File: src/rtl/common_types_pkg.sv
// Shared types for the core memory subsystem.
package common_types_pkg;

  typedef logic [31:0] word_t;

  // Access sequencing on the shared RAM port.
  typedef enum logic [1:0] {
    RAM_IDLE,
    RAM_WAIT,
    RAM_DONE
  } ram_state_t;

  // Which requester currently owns the RAM port.
  typedef enum logic {
    OWNER_I,
    OWNER_D
  } mem_owner_t;

endpackage

File: src/rtl/memory_arbiter.sv
// Single-port RAM arbiter between instruction fetch and data access.
// Data has priority; a starve counter forces a fetch grant after
// STARVE_LIMIT consecutive data grants while fetch is waiting.
module memory_arbiter
  import common_types_pkg::*;
#(
  parameter int unsigned STARVE_LIMIT = 4
) (
  input  logic        clk,
  input  logic        nrst,
  input  logic        i_req,
  input  logic [31:0] i_addr,
  output logic [31:0] i_rdata,
  output logic        i_ready,
  input  logic        d_ren,
  input  logic        d_wen,
  input  logic [31:0] d_addr,
  input  logic [31:0] d_wdata,
  input  logic [3:0]  d_strobe,
  output logic [31:0] d_rdata,
  output logic        d_ready,
  output logic        ram_ren,
  output logic        ram_wen,
  output logic [31:0] ram_addr,
  output logic [31:0] ram_wdata,
  output logic [3:0]  ram_strobe,
  input  logic [31:0] ram_rdata,
  input  logic        ram_ready
);

  localparam int unsigned CntW = $clog2(STARVE_LIMIT + 1);
  localparam logic [CntW-1:0] StarveMax = CntW'(STARVE_LIMIT);

  ram_state_t      state_q, state_d;
  mem_owner_t      owner_q, owner_d;
  word_t           addr_q, addr_d;
  word_t           wdata_q, wdata_d;
  logic [3:0]      strobe_q, strobe_d;
  logic            is_write_q, is_write_d;
  word_t           rdata_q, rdata_d;
  logic [CntW-1:0] starve_q, starve_d;

  logic d_req;
  logic fetch_wins;

  assign d_req      = d_ren | d_wen;
  assign fetch_wins = i_req & (~d_req | (starve_q == StarveMax));

  // Next-state: arbitration in IDLE, wait for RAM completion, one-cycle DONE.
  always_comb begin
    state_d    = state_q;
    owner_d    = owner_q;
    addr_d     = addr_q;
    wdata_d    = wdata_q;
    strobe_d   = strobe_q;
    is_write_d = is_write_q;
    rdata_d    = rdata_q;
    starve_d   = starve_q;
    unique case (state_q)
      RAM_IDLE: begin
        if (i_req || d_req) begin
          state_d = RAM_WAIT;
          rdata_d = '0;
          if (fetch_wins) begin
            owner_d    = OWNER_I;
            addr_d     = i_addr;
            wdata_d    = '0;
            strobe_d   = 4'b1111;
            is_write_d = 1'b0;
            starve_d   = '0;
          end else begin
            owner_d    = OWNER_D;
            addr_d     = d_addr;
            wdata_d    = d_wdata;
            // Write wins when both enables are set.
            is_write_d = d_wen;
            strobe_d   = d_wen ? d_strobe : 4'b1111;
            if (!i_req) begin
              starve_d = '0;
            end else if (starve_q != StarveMax) begin
              starve_d = starve_q + CntW'(1);
            end
          end
        end
      end
      RAM_WAIT: begin
        if (ram_ready) begin
          state_d = RAM_DONE;
          if (!is_write_q) begin
            rdata_d = ram_rdata;
          end
        end
      end
      RAM_DONE: state_d = RAM_IDLE;
      default:  state_d = RAM_IDLE;
    endcase
  end

  // State registers with synchronous active-low reset.
  always_ff @(posedge clk) begin
    if (!nrst) begin
      state_q    <= RAM_IDLE;
      owner_q    <= OWNER_I;
      addr_q     <= '0;
      wdata_q    <= '0;
      strobe_q   <= '0;
      is_write_q <= 1'b0;
      rdata_q    <= '0;
      starve_q   <= '0;
    end else begin
      state_q    <= state_d;
      owner_q    <= owner_d;
      addr_q     <= addr_d;
      wdata_q    <= wdata_d;
      strobe_q   <= strobe_d;
      is_write_q <= is_write_d;
      rdata_q    <= rdata_d;
      starve_q   <= starve_d;
    end
  end

  // Outputs decoded from registered state only; zero outside their active state.
  always_comb begin
    ram_ren    = 1'b0;
    ram_wen    = 1'b0;
    ram_addr   = '0;
    ram_wdata  = '0;
    ram_strobe = '0;
    i_ready    = 1'b0;
    d_ready    = 1'b0;
    i_rdata    = '0;
    d_rdata    = '0;
    if (state_q == RAM_WAIT) begin
      ram_ren    = ~is_write_q;
      ram_wen    = is_write_q;
      ram_addr   = addr_q;
      ram_wdata  = wdata_q;
      ram_strobe = strobe_q;
    end
    if (state_q == RAM_DONE) begin
      if (owner_q == OWNER_I) begin
        i_ready = 1'b1;
        i_rdata = rdata_q;
      end else begin
        d_ready = 1'b1;
        d_rdata = rdata_q;
      end
    end
  end

endmodule

File: config.mk
export PLATFORM = asap7
export DESIGN_NAME = memory_arbiter
export DESIGN_NICKNAME = d
export VERILOG_FILES = /design/src/rtl/common_types_pkg.sv /design/src/rtl/memory_arbiter.sv
export SDC_FILE = /design/constraint.sdc
export NUM_CORES = 1
export LEC_CHECK = 0
export ABC_AREA = 1
export CAP_MARGIN = 20
export CORE_UTILIZATION = 55
export CORNER = WC
export CTS_CLUSTER_SIZE = 30
export DETAILED_ROUTE_END_ITERATION = 16
export DONT_BUFFER_PORTS = 1
export PLACE_DENSITY = 0.73
export SLEW_MARGIN = 5
export SYNTH_ARGS = -nofsm -noshare
export SYNTH_HDL_FRONTEND = slang
export SYNTH_SLANG_ARGS = --single-unit
File: constraint.sdc
# times in ps, capacitances in fF
create_clock -name clk -period 390 [get_ports clk]
set_clock_uncertainty 15 [all_clocks]
set_input_delay 117 -clock clk [delete_from_list [all_inputs] [get_ports clk]]
set_output_delay 117 -clock clk [all_outputs]
set_load 0.5 [all_outputs]
### Yosys cells after proc, flatten, opt, wreduce, memory -nomap -nowiden

Cells that the tools add are included.

| word-level totals | value |
|---|---|
| register bits after elaboration | 107 |
| input bits | 138 |
| output and inout port bits | 136 |
| word-level logic and storage cells | 58 |

| cells by class | value |
|---|---|
| add/subtract/negate cells | 1 |
| equal/unequal tests | 8 |
| muxes and demuxes | 29 |
| bitwise logic cells | 5 |
| reductions and logical operators | 7 |

Operators by type and width:

| operator | count |
|---|---|
| $mux W32 | 11 |
| $pmux W32 S2 | 1 |
| $mux W4 | 3 |
| $mux W3 | 3 |
| $mux W1 | 8 |
| $ne A2 B2 Y1 const B | 3 |
| $mux W2 | 2 |
| $pmux W2 S2 | 1 |
| $reduce_and A2 Y1 | 2 |
| $reduce_and A4 Y1 | 1 |
| $add A3 B1 Y3 const B | 1 |
| $eq A3 B3 Y1 const B | 1 |
| $ne A3 B1 Y1 const B | 1 |
| $ne A3 B3 Y1 const B | 1 |
| $reduce_and A3 Y1 | 1 |
| $eq A2 B1 Y1 const B | 1 |
| $eq A2 B2 Y1 const B | 1 |
| $logic_not A2 Y1 | 1 |
| $not A1 Y1 | 2 |
| $or A1 B1 Y1 | 2 |
| $reduce_bool A2 Y1 | 1 |
| $and A1 B1 Y1 | 1 |
| $logic_or A1 B1 Y1 | 1 |

### Depth between registers and ports, before layout

Gate-level depths: netlist (run 1).

| logic depth | value |
|---|---|
| depth after elaboration | 6 |
| gate-level depth with buffers | 8 |
| gate-level depth less buffers | 5 |

### Least setup slack after synthesis (run 1)

Ideal clock, no wire load.

| path | value |
|---|---|
| path kind | register to output |
| start point | register state_q[1] |
| end point | output d_rdata[22] |
| arrival time | 254.6 ps |
| data required time | 258.0 ps |
| slack | 3.4 ps |
| stages on the path, launching flop included | 5 |
| cell sequence | DFFHQNx1 INVx1 AND3x1 BUFx2 AND2x2 |

| on the way | value |
|---|---|
| longest elaborated chain between the ends | 2 |

Ends and longest elaborated chain:

| item | line | text |
|---|---|---|
| start, declared | memory_arbiter.sv:34 | `ram_state_t state_q, state_d;` |
| start signal, assigned | memory_arbiter.sv:111 | `state_q <= state_d;` |
| $eq A2 B2 Y1 | memory_arbiter.sv:140 | `if (state_q == RAM_DONE) begin` |
| $mux W32 | memory_arbiter.sv:140 |  |
| end, declared | memory_arbiter.sv:20 | `output logic [31:0] d_rdata,` |

No other way between the ends.

### Worst setup path after layout (run 1)

| path | value |
|---|---|
| start point | register state_q[1] |
| end point | output ram_wdata[4] |

| on the way | value |
|---|---|
| longest elaborated chain between the ends | 2 |

Ends and longest elaborated chain:

| item | line | text |
|---|---|---|
| $eq A2 B1 Y1 | memory_arbiter.sv:133 | `if (state_q == RAM_WAIT) begin` |
| $mux W32 | memory_arbiter.sv:133 |  |
| end, declared | memory_arbiter.sv:25 | `output logic [31:0] ram_wdata,` |

No other way between the ends.

==> run_results.csv, run 1 <==
group,metric,value,unit
status,status,"complete, but fails checks",
status,violations,"setup timing",
logic_synthesis,yosysMostFrequentCell,"AOI21x1",
die,start_util,0.5598,
global_route,grt_overflow,0,
clock_network,htreeDepth,3,
finish,ff_latch_area,31.23,sq um
global_route,first_global_vias,6370,
logic_synthesis,ys_types,21,
die,core_area,169.4,sq um
logic_synthesis,async_flop_share,0,
placed_design,gp_congestion,0.5726,
placed_design,hpwl,1.583,mm
finish,antenna_cells,0,
sta,setup_slack,-107.6,ps
clock_network,clock_latency,97,ps
flow_run,maxCapViolations,0,
setup_path,cp_max_fo,42,
sta,slew_headroom,0.6003,
logic_synthesis,synthTopCellsByArea,"DFFHQNx1 33%, AOI21x1 17%, NAND2x1 9.8%, AND3x1 6.6%, NAND3x1 6.4%",
power_and_ir_drop,power,0.6225,mW
global_route,grt_pass1_wl,3.227,mm
logic_synthesis,syn-instance-count,799,
logic_synthesis,yosys.area.top_type,"DFFHQNx1",
die,design.die.area,228.9,sq um
logic_synthesis,ys_seq_elements,107,
sta,fin_hold_ws,5.602,ps
clock_network,cts_tree,"built",
route,m2_length,715,microns
setup_path,criticalPathCategory,"register to primary output",
logic_synthesis,synth_top_area_share,0.3291,
setup_path,critPathArrivalTime,366,ps
sta,setup_viol_count_final,222,
setup_path,startpoint_type,"register",
power_and_ir_drop,peakVddDrop,0.002408,V
sta,worstMarginPinSlew,127.9,ps
logic_synthesis,avgSynthCellArea,0.1187,sq um
route,drtIter0Drc,103,
placed_design,dp_slack,-11.66,ps
min_path,hold_class,"primary input to register",
route,dr.pass1.iters,2,
sta,timing.fmax,2010,MHz
route,wl_per_cell,2.307,microns
route,ant_nets,0,
setup_path,endpoint_kind,"primary output",
finish,post-route-util,0.6321,
route,wl_m3,1.006,mm
finish,nets,977,
power_and_ir_drop,pwr_density_cell,5814,nW/um^2
finish,syn_to_final_growth,12.92,%
clock_network,path_clk_slew,44,ps
clock_network,cts_buffers,9,
placed_design,numPortBuffers,0,
logic_synthesis,synth_nets,937,
logic_synthesis,synth_area,94.81,sq um
setup_path,cp.required,258,ps
finish,drive_above_1_share,0.2358,
logic_synthesis,synth_top_cells_by_count,"140 x AOI21x1, 109 x INVx1, 107 x DFFHQNx1",
finish,fillCellCount,891,
logic_synthesis,synth_ff_type,"DFFHQNx1",
die,num_rows,48,
sta,fin_setup_tns,-14055,ps
clock_network,cts_buffer_depth,2,
route,vias,6773,
power_and_ir_drop,p_leak,1332,nW
logic_synthesis,ys_seq_area_frac,0.3291,
sta,rsz0062_at_grt,"yes",
die,die_x,15.13,microns
logic_synthesis,yosys_warnings,1,
finish,multiInputGateArea,53.48,sq um
clock_network,clkSinkCount,107,
route,drcViolationCount,0,
sta,period_share,1.276,
die,ios,274,
clock_network,cts_root_buf,"BUFx4",
global_route,grt_max_degree,43,
route,wl_m4,290,microns
sta,min_period,497.6,ps
sta,maxSlewViolCount,0,
route,viasPerCell,7.205,
sta,hold_viol,0,
route,wirelength,2.169,mm
global_route,grtUsageTotal,0.1098,
die,fp.dieH,15.13,microns
## critical path, stage by stage, from the launching register on
cell      delay (ps)
DFFHQNx3         123
BUFx4f            45
BUFx10            46
AND3x1            41
## through the flow
step / cell area [sq um] / cells
after floorplan: 94.81 / 799
after global placement: 96.99 / 871
after detailed placement: 96.99 / 871
after CTS: 101.5 / 894
after global routing: 107.1 / 940
final: 107.1 / 940
## worst paths after layout
check / from / end / slack [ps] / depth (start not counted)
max: state_q[1] / ram_wdata[4] / -108 / 3
min: d_addr[16] / addr_q[16] / 6 / 2
min reg2reg: rdata_q[16] / rdata_q[16] / 80 / 3
max reg2reg: state_q[1] / addr_q[8] / -14 / 8
## metal layers
layer  track usage  up-vias  part of all wire
M5         0.05194        0             0.072
M3          0.2080      501              0.46
M1               -     2623                 -
M7               0        -                 0
M2          0.2226     3498              0.33
M4         0.05804      151              0.13
M6               0        0                 0
## placed cells by master (no fill, tap or decap), types with 5 or more instances in the layout
| master | netlist | layout |
|---|---|---|
| NAND3x1 | 38 | 37 |
| AND3x1 | 72 | 70 |
| BUFx6f | 6 | 17 |
| NOR2x1 | 6 | 6 |
| OR2x2 | 5 | 5 |
| BUFx3 | 12 | 9 |
| NAND2x1 | 106 | 106 |
| BUFx2 | 50 | 52 |
| BUFx12f | 0 | 16 |
| BUFx4 | 1 | 9 |
| AO21x1 | 33 | 32 |
| AOI21x1 | 140 | 140 |
| INVx1 | 109 | 106 |
| AND2x4 | 0 | 9 |
| DFFHQNx1 | 107 | 106 |
| OAI21x1 | 40 | 40 |
| AND2x2 | 64 | 55 |
## cell families after synthesis
family | after synthesis | synth area share
compound gates | 214 | 0.2530
xor+xnor | 1 | 0.001692
simple gates | 293 | 0.2999
flops | 107 | 0.3291
buf+inv | 184 | 0.1164
## where the power goes
part           internal [mW]  total, mW  leakage [nW]  switching [mW]
sequential             0.283      0.292           293         0.00881
combinational         0.0754      0.176          1000          0.0995
clock                 0.0721      0.155          35.8          0.0826
total                  0.430      0.622          1330           0.191
## area by class of cell
type | count | area share
repair buffers | 100 | 0.1143
clock buffers | 14 | 0.01743
clock inverters | 2 | 0.001362
flip-flops and latches | 107 | 0.2917
multi-input cells | 508 | 0.4995
repair inverters | 2 | 0.002179
inverters | 111 | 0.04739
well taps | 96 | 0.02615
## sequential cells by signal (all words and copies together), names as in the netlist
signal and flops:
addr_q 32, is_write_q 1, owner_q 1, rdata_q 32, starve_q 3, state_q 2
strobe_q 4, wdata_q 32
## timing repair
action                                 in CTS  in global routing
endpoints found under the hold margin       3                 28
setup buffers                               2                  3
setup endpoints to repair                 195                236
pin swaps                                   1                  1
gates resized for setup                    43                 40
gates cloned                                3                  6
hold buffers                                2                 37
(Power assumes the default switching activity.)
==> run 2: changes to the inputs <==
==> constraint.sdc (replaced) <==
# times in ps, capacitances in fF
create_clock -name clk -period 600 [get_ports clk]
set_clock_uncertainty 15 [all_clocks]
set_input_delay 180 -clock clk [delete_from_list [all_inputs] [get_ports clk]]
set_output_delay 180 -clock clk [all_outputs]
set_load 0.5 [all_outputs]
==> run 2 against run 1 <==
The flow now finishes without violations. Count of clock-buffer cells in the layout increased by 1. Register-to-register slack improved by 120 ps. Total power decreased by 38%. Design area decreased by 10%. Via count decreased by 5.3%. Hold slack improved by 52 ps. Clock power decreased by 32%. Largest power group unchanged.
==> run_results.csv, run 2 (synthesis results as in run 1) <==
group,metric,value,unit
finish,nets,898,
setup_path,path_buf_inv,1,
clock_network,cts_root_buf,"BUFx4",
finish,final_common_cell,"AOI21x1",
setup_path,rrSetupSlack,108,ps
clock_network,htreeDepth,3,
flow_run,maxCapViolations,0,
sta,worstMarginPinSlew,255.8,ps
route,wl_per_cell,2.377,microns
global_route,grt_max_degree,59,
placed_design,hpwl,1.518,mm
global_route,grt_pass1_wl,3.115,mm
die,core_area,169.4,sq um
power_and_ir_drop,seq_power_share,0.495,
clock_network,clock_latency,96,ps
status,status,"complete, no violations",
sta,setup_slack,20.66,ps
route,drcViolationCount,0,
setup_path,rr_worst_depth,6,
clock_network,cts_buffer_depth,2,
global_route,grt_overflow,0,
setup_path,cp_max_fo,32,
route,viasPerCell,7.446,
route,vias,6411,
setup_path,slowest_stage,"DFFHQNx3",
setup_path,critPathArrivalTime,384,ps
setup_path,critPathTopFamily,"flip-flops",
die,design.die.area,228.9,sq um
route,drtIter0Drc,185,
global_route,grtUsageTotal,0.1056,
placed_design,gp_congestion,0.5634,
sta,fin_setup_tns,0,ps
power_and_ir_drop,pwr_density_cell,3988,nW/um^2
power_and_ir_drop,combPwrFrac,0.233,
power_and_ir_drop,clkPwrFrac,0.273,
route,wirelength,2.047,mm
die,start_util,0.5598,
global_route,first_global_vias,6022,
power_and_ir_drop,power.internal,0.2658,mW
power_and_ir_drop,p_leak,1091,nW
die,fp.dieH,15.13,microns
sta,min_period,579.3,ps
power_and_ir_drop,switchingPower,0.1175,mW
finish,multiInputGateArea,52.59,sq um
clock_network,path_clk_slew,45,ps
finish,ff_latch_area,31.23,sq um
setup_path,worstReg2RegStart,"state_q[1]",
setup_path,cp.required,405,ps
setup_path,cp_cell_sequence,"BUFx2 > AND3x1",
sta,period_share,0.9656,
die,die_x,15.13,microns
clock_network,clkSinkCount,107,
sta,slew_headroom,0.2007,
power_and_ir_drop,swShare,0.3057,
die,num_rows,48,
clock_network,cts_buffers,9,
setup_path,endpoint_kind,"primary output",
route,ant_nets,0,
finish,syn_to_final_growth,1.676,%
setup_path,cp_slowest_stage_delay,109,ps
setup_path,startpoint_type,"register",
finish,antenna_cells,0,
min_path,hold_class,"primary input to register",
finish,fillCellCount,891,
finish,drive_above_1_share,0.1529,
sta,timing.fmax,1726,MHz
min_path,whs_endpoint,"starve_q[0]",
finish,layout_common_cells,"140 x AOI21x1, 106 x INVx1, 106 x NAND2x1, 106 x DFFHQNx1, 72 x AND3x1",
setup_path,r2r_end,"rdata_q[22]",
power_and_ir_drop,peakVddDrop,0.001506,V
setup_path,criticalPathCategory,"register to primary output",
route,dr.pass1.iters,6,
sta,hold_viol,0,
sta,maxSlewViolCount,0,
placed_design,numPortBuffers,0,
clock_network,cts_tree,"built",
min_path,holdPathStages,2,
finish,reg_top3,"addr_q x32, rdata_q x32, wdata_q x32",
die,ios,274,
placed_design,dp_slack,89.96,ps
min_path,hp-start,"nrst",
sta,setup_viol_count_final,0,
sta,rsz0062_at_grt,"no",
[run 2: layer usage]
metal / wire, microns / part of all wire / track usage / vias to the layer above
M7: 0 / 0 / 0 / -
M6: 0 / 0 / 0 / 0
M5: 181 / 0.088 / 0.05573 / 0
M4: 278 / 0.14 / 0.05561 / 149
M3: 899 / 0.44 / 0.1903 / 487
M2: 687 / 0.34 / 0.2202 / 3309
M1: - / - / - / 2466
[run 2: per-stage QoR]
step	power, mW	util	cell area [sq um]	hold slack, ps	std cells
after floorplan	0.2807	-	94.81	78.11	799
after global placement	0.2843	0.5547	93.94	79.79	844
after detailed placement	0.2862	0.5547	93.94	80.92	844
after CTS	0.3858	0.5676	96.13	53.40	860
after global routing	0.3962	0.5692	96.40	51.29	861
final	0.3845	0.5692	96.40	57.82	861
[run 2: power by group through the flow]
stage / sequential, mW / combinational [mW] / clock (mW)
after global placement: 0.197 / 0.0873 / 0
after CTS: 0.190 / 0.0894 / 0.106
after floorplan: 0.196 / 0.0849 / 0
final: 0.190 / 0.0894 / 0.105
after detailed placement: 0.197 / 0.0889 / 0
after global routing: 0.191 / 0.0945 / 0.111
[run 2: repair_timing]
action / CTS / global route
setup endpoints to repair: 64 / 127
setup buffers: 0 / 0
resized for setup: 6 / 7
hold buffers: 0 / 0
gates cloned: 0 / 1
hold endpoints to repair: 0 / 0
[run 2: area by class of cell]
type                            count  area share
Tap cell                           96     0.02904
Clock inverter                      1    0.001059
Timing Repair inverter              1   0.0006050
Multi-Input combinational cell    508      0.5455
Clock buffer                       15     0.02102
Sequential cell                   107      0.3240
Timing Repair Buffer               22     0.02647
Inverter                          111     0.05233
[run 2: how the worst max path moves through the flow]
stage          startpoint      endpoint  slack [ps]  cells past startpoint
6_report       state_q[1]  ram_wdata[1]          21                      2
5_1_grt        state_q[1]  ram_wdata[1]           5                      2
4_1_cts        state_q[1]   d_rdata[14]         0.1                      4
3_5_place_dp        d_wen     addr_q[4]          90                      6
3_3_place_gp        d_wen     addr_q[5]         100                      6
2_1_floorplan  state_q[1]   d_rdata[22]         150                      4
==> run 3: changes to the inputs <==
--- a/config.mk
+++ b/config.mk
@@ -7,12 +7,13 @@
 export LEC_CHECK = 0
 export ABC_AREA = 1
 export CAP_MARGIN = 20
-export CORE_UTILIZATION = 55
+export CORE_UTILIZATION = 60
 export CORNER = WC
 export CTS_CLUSTER_SIZE = 30
 export DETAILED_ROUTE_END_ITERATION = 16
 export DONT_BUFFER_PORTS = 1
-export PLACE_DENSITY = 0.73
+export GPL_TIMING_DRIVEN = 0
+export PLACE_DENSITY = 0.78
 export SLEW_MARGIN = 5
 export SYNTH_ARGS = -nofsm -noshare
 export SYNTH_HDL_FRONTEND = slang
==> run 3 against run 2 <==
Via count up 2.6%. Setup slack gained 2.7 ps. Largest cell class unchanged. Total power rose by 3.3%. Fmax up 0.47%. Sequential power about the same. Register-to-register slack improved by 58 ps. Design area up 3.8%. Routed wire length increased by 3.1%.
==> run_results.csv, run 3 (synthesis results as in run 1) <==
group,metric,value,unit
clock_network,path_clk_slew,42,ps
sta,period_share,0.9611,
sta,maxSlewViolCount,0,
power_and_ir_drop,peakVddDrop,0.001410,V
sta,fin_setup_tns,0,ps
clock_network,ctsHoldBuffers,0,
placed_design,hpwl,1.688,mm
die,ios,274,
clock_network,cts_tree,"built",
sta,setup_viol_count_final,0,
setup_path,cp_slowest_stage_delay,97,ps
setup_path,startpoint_type,"register",
finish,syn_to_final_growth,5.551,%
setup_path,path_buf_inv,2,
setup_path,cp.required,405,ps
clock_network,cts_buffer_depth,2,
sta,timing.fmax,1734,MHz
clock_network,clkSinkCount,107,
finish,final_common_cell,"AOI21x1",
setup_path,critPathArrivalTime,382,ps
die,die_x,14.57,microns
clock_network,cts_buffers,9,
power_and_ir_drop,p_leak,1151,nW
finish,post-route-util,0.6432,
sta,setup_slack,23.35,ps
finish,drive_above_1_share,0.2032,
global_route,grtUsageTotal,0.1209,
setup_path,cp_cell_sequence,"INVx1 > AND3x2 > BUFx2 > AND2x2",
setup_path,endpoint_kind,"primary output",
setup_path,slowest_stage,"DFFHQNx1",
route,drtIter0Drc,101,
placed_design,dp_slack,112.7,ps
global_route,grt_pass1_wl,3.264,mm
finish,layout_common_cells,"140 x AOI21x1, 109 x INVx1, 107 x DFFHQNx1",
route,wirelength,2.110,mm
finish,antenna_cells,0,
power_and_ir_drop,power.internal,0.2769,mW
die,fp.dieH,14.57,microns
global_route,grt_max_degree,17,
sta,rsz0062_at_grt,"no",
power_and_ir_drop,swShare,0.2997,
power_and_ir_drop,power,0.3970,mW
route,ant_nets,0,
finish,nets,950,
route,viasPerCell,7.238,
clock_network,cts_root_buf,"BUFx4",
clock_network,clock_latency,98,ps
die,core_area,155.6,sq um
placed_design,place_area,97.50,sq um
placed_design,gp_congestion,0.5778,
sta,hold_viol,0,
route,drcViolationCount,0,
die,num_rows,46,
power_and_ir_drop,seq_power_share,0.477,
route,dr.pass1.iters,4,
setup_path,criticalPathCategory,"register to primary output",
finish,design_area,100.1,sq um
clock_network,htreeDepth,3,
finish,fillCellCount,831,
setup_path,critPathTopFamily,"simple AND/OR/NAND/NOR gates",
global_route,grt_overflow,0,
global_route,first_global_vias,6463,
die,design.die.area,212.3,sq um
die,start_util,0.6094,
finish,reg_top3,"addr_q x32, rdata_q x32, wdata_q x32",
power_and_ir_drop,switchingPower,0.1190,mW
flow_run,maxCapViolations,0,
status,status,"complete, no violations",
route,vias,6579,
min_path,hold_class,"primary input to register",
sta,worstMarginPinSlew,108.0,ps
sta,min_period,576.7,ps
power_and_ir_drop,pwr_density_cell,3967,nW/um^2
setup_path,cp_max_fo,10,
power_and_ir_drop,clkPwrFrac,0.282,
placed_design,numPortBuffers,0,
sta,slew_headroom,0.6626,
route,wl_per_cell,2.321,microns
power_and_ir_drop,combPwrFrac,0.242,
[run 3: changes by cell type in the layout (fill, tap and decap cells not counted), sizes merged]
| cell | change |
|---|---|
| BUF | +53 |
| INV | -1 |
[run 3: worst register-to-register path, stage by stage, from the launching register on]
cell and delay, ps:
DFFHQNx1 88, BUFx3 37, BUFx2 29, NAND2x1 26, AOI21x1 20, BUFx3 40
INVx3 24, BUFx6f 39, BUFx4f 49, AOI21x1 27, AOI21x1 20
[run 3: timing repair]
item / in CTS / in global routing
endpoints found under the setup margin: 19 / 45
hold endpoints to repair: 0 / 0
setup buffers: 0 / 2
resized for setup: 1 / 5
[run 3: final timing paths]
check	start	to	slack, ps	cells past startpoint
worst max-delay path	state_q[1]	i_rdata[4]	23	4
worst min-delay path	nrst	starve_q[0]	59	2
worst max register to register	state_q[0]	addr_q[24]	166	10
worst min register to register	rdata_q[11]	rdata_q[11]	81	3
[run 3: layout make-up]
class                           count  area [sq um]  area share
Timing Repair Buffer                2        0.1604    0.001603
Multi-Input combinational cell    508         52.60      0.5256
Tap cell                           92         2.683     0.02681
Buffer                             73         6.197     0.06192
Sequential cell                   107         31.20      0.3118
Clock buffer                       15         2.260     0.02258
Inverter                          111         4.899     0.04895
Clock inverter                      1       0.07290   0.0007284
[run 3: power by group through the flow]
stage | clock (mW) | sequential (mW) | combinational, mW
after floorplan | 0 | 0.196 | 0.0849
after global placement | 0 | 0.196 | 0.0937
after detailed placement | 0 | 0.196 | 0.0952
after CTS | 0.113 | 0.189 | 0.0957
after global routing | 0.118 | 0.190 | 0.101
final | 0.112 | 0.189 | 0.0959
[run 3: per-stage QoR]
stage          hold slack [ps]  instances
6_report                 59.31        909
3_3_place_gp             79.81        891
5_1_grt                  48.68        909
3_5_place_dp             80.82        891
4_1_cts                  54.76        907
2_1_floorplan            78.11        799
[run 3: routing by layer]
layer	global-route usage	share of wire	wire length, microns
M2	0.2462	0.33	697
M3	0.2222	0.44	920
M4	0.06861	0.15	309
M5	0.06118	0.086	182
M6	0	0	0
M7	0	0	0
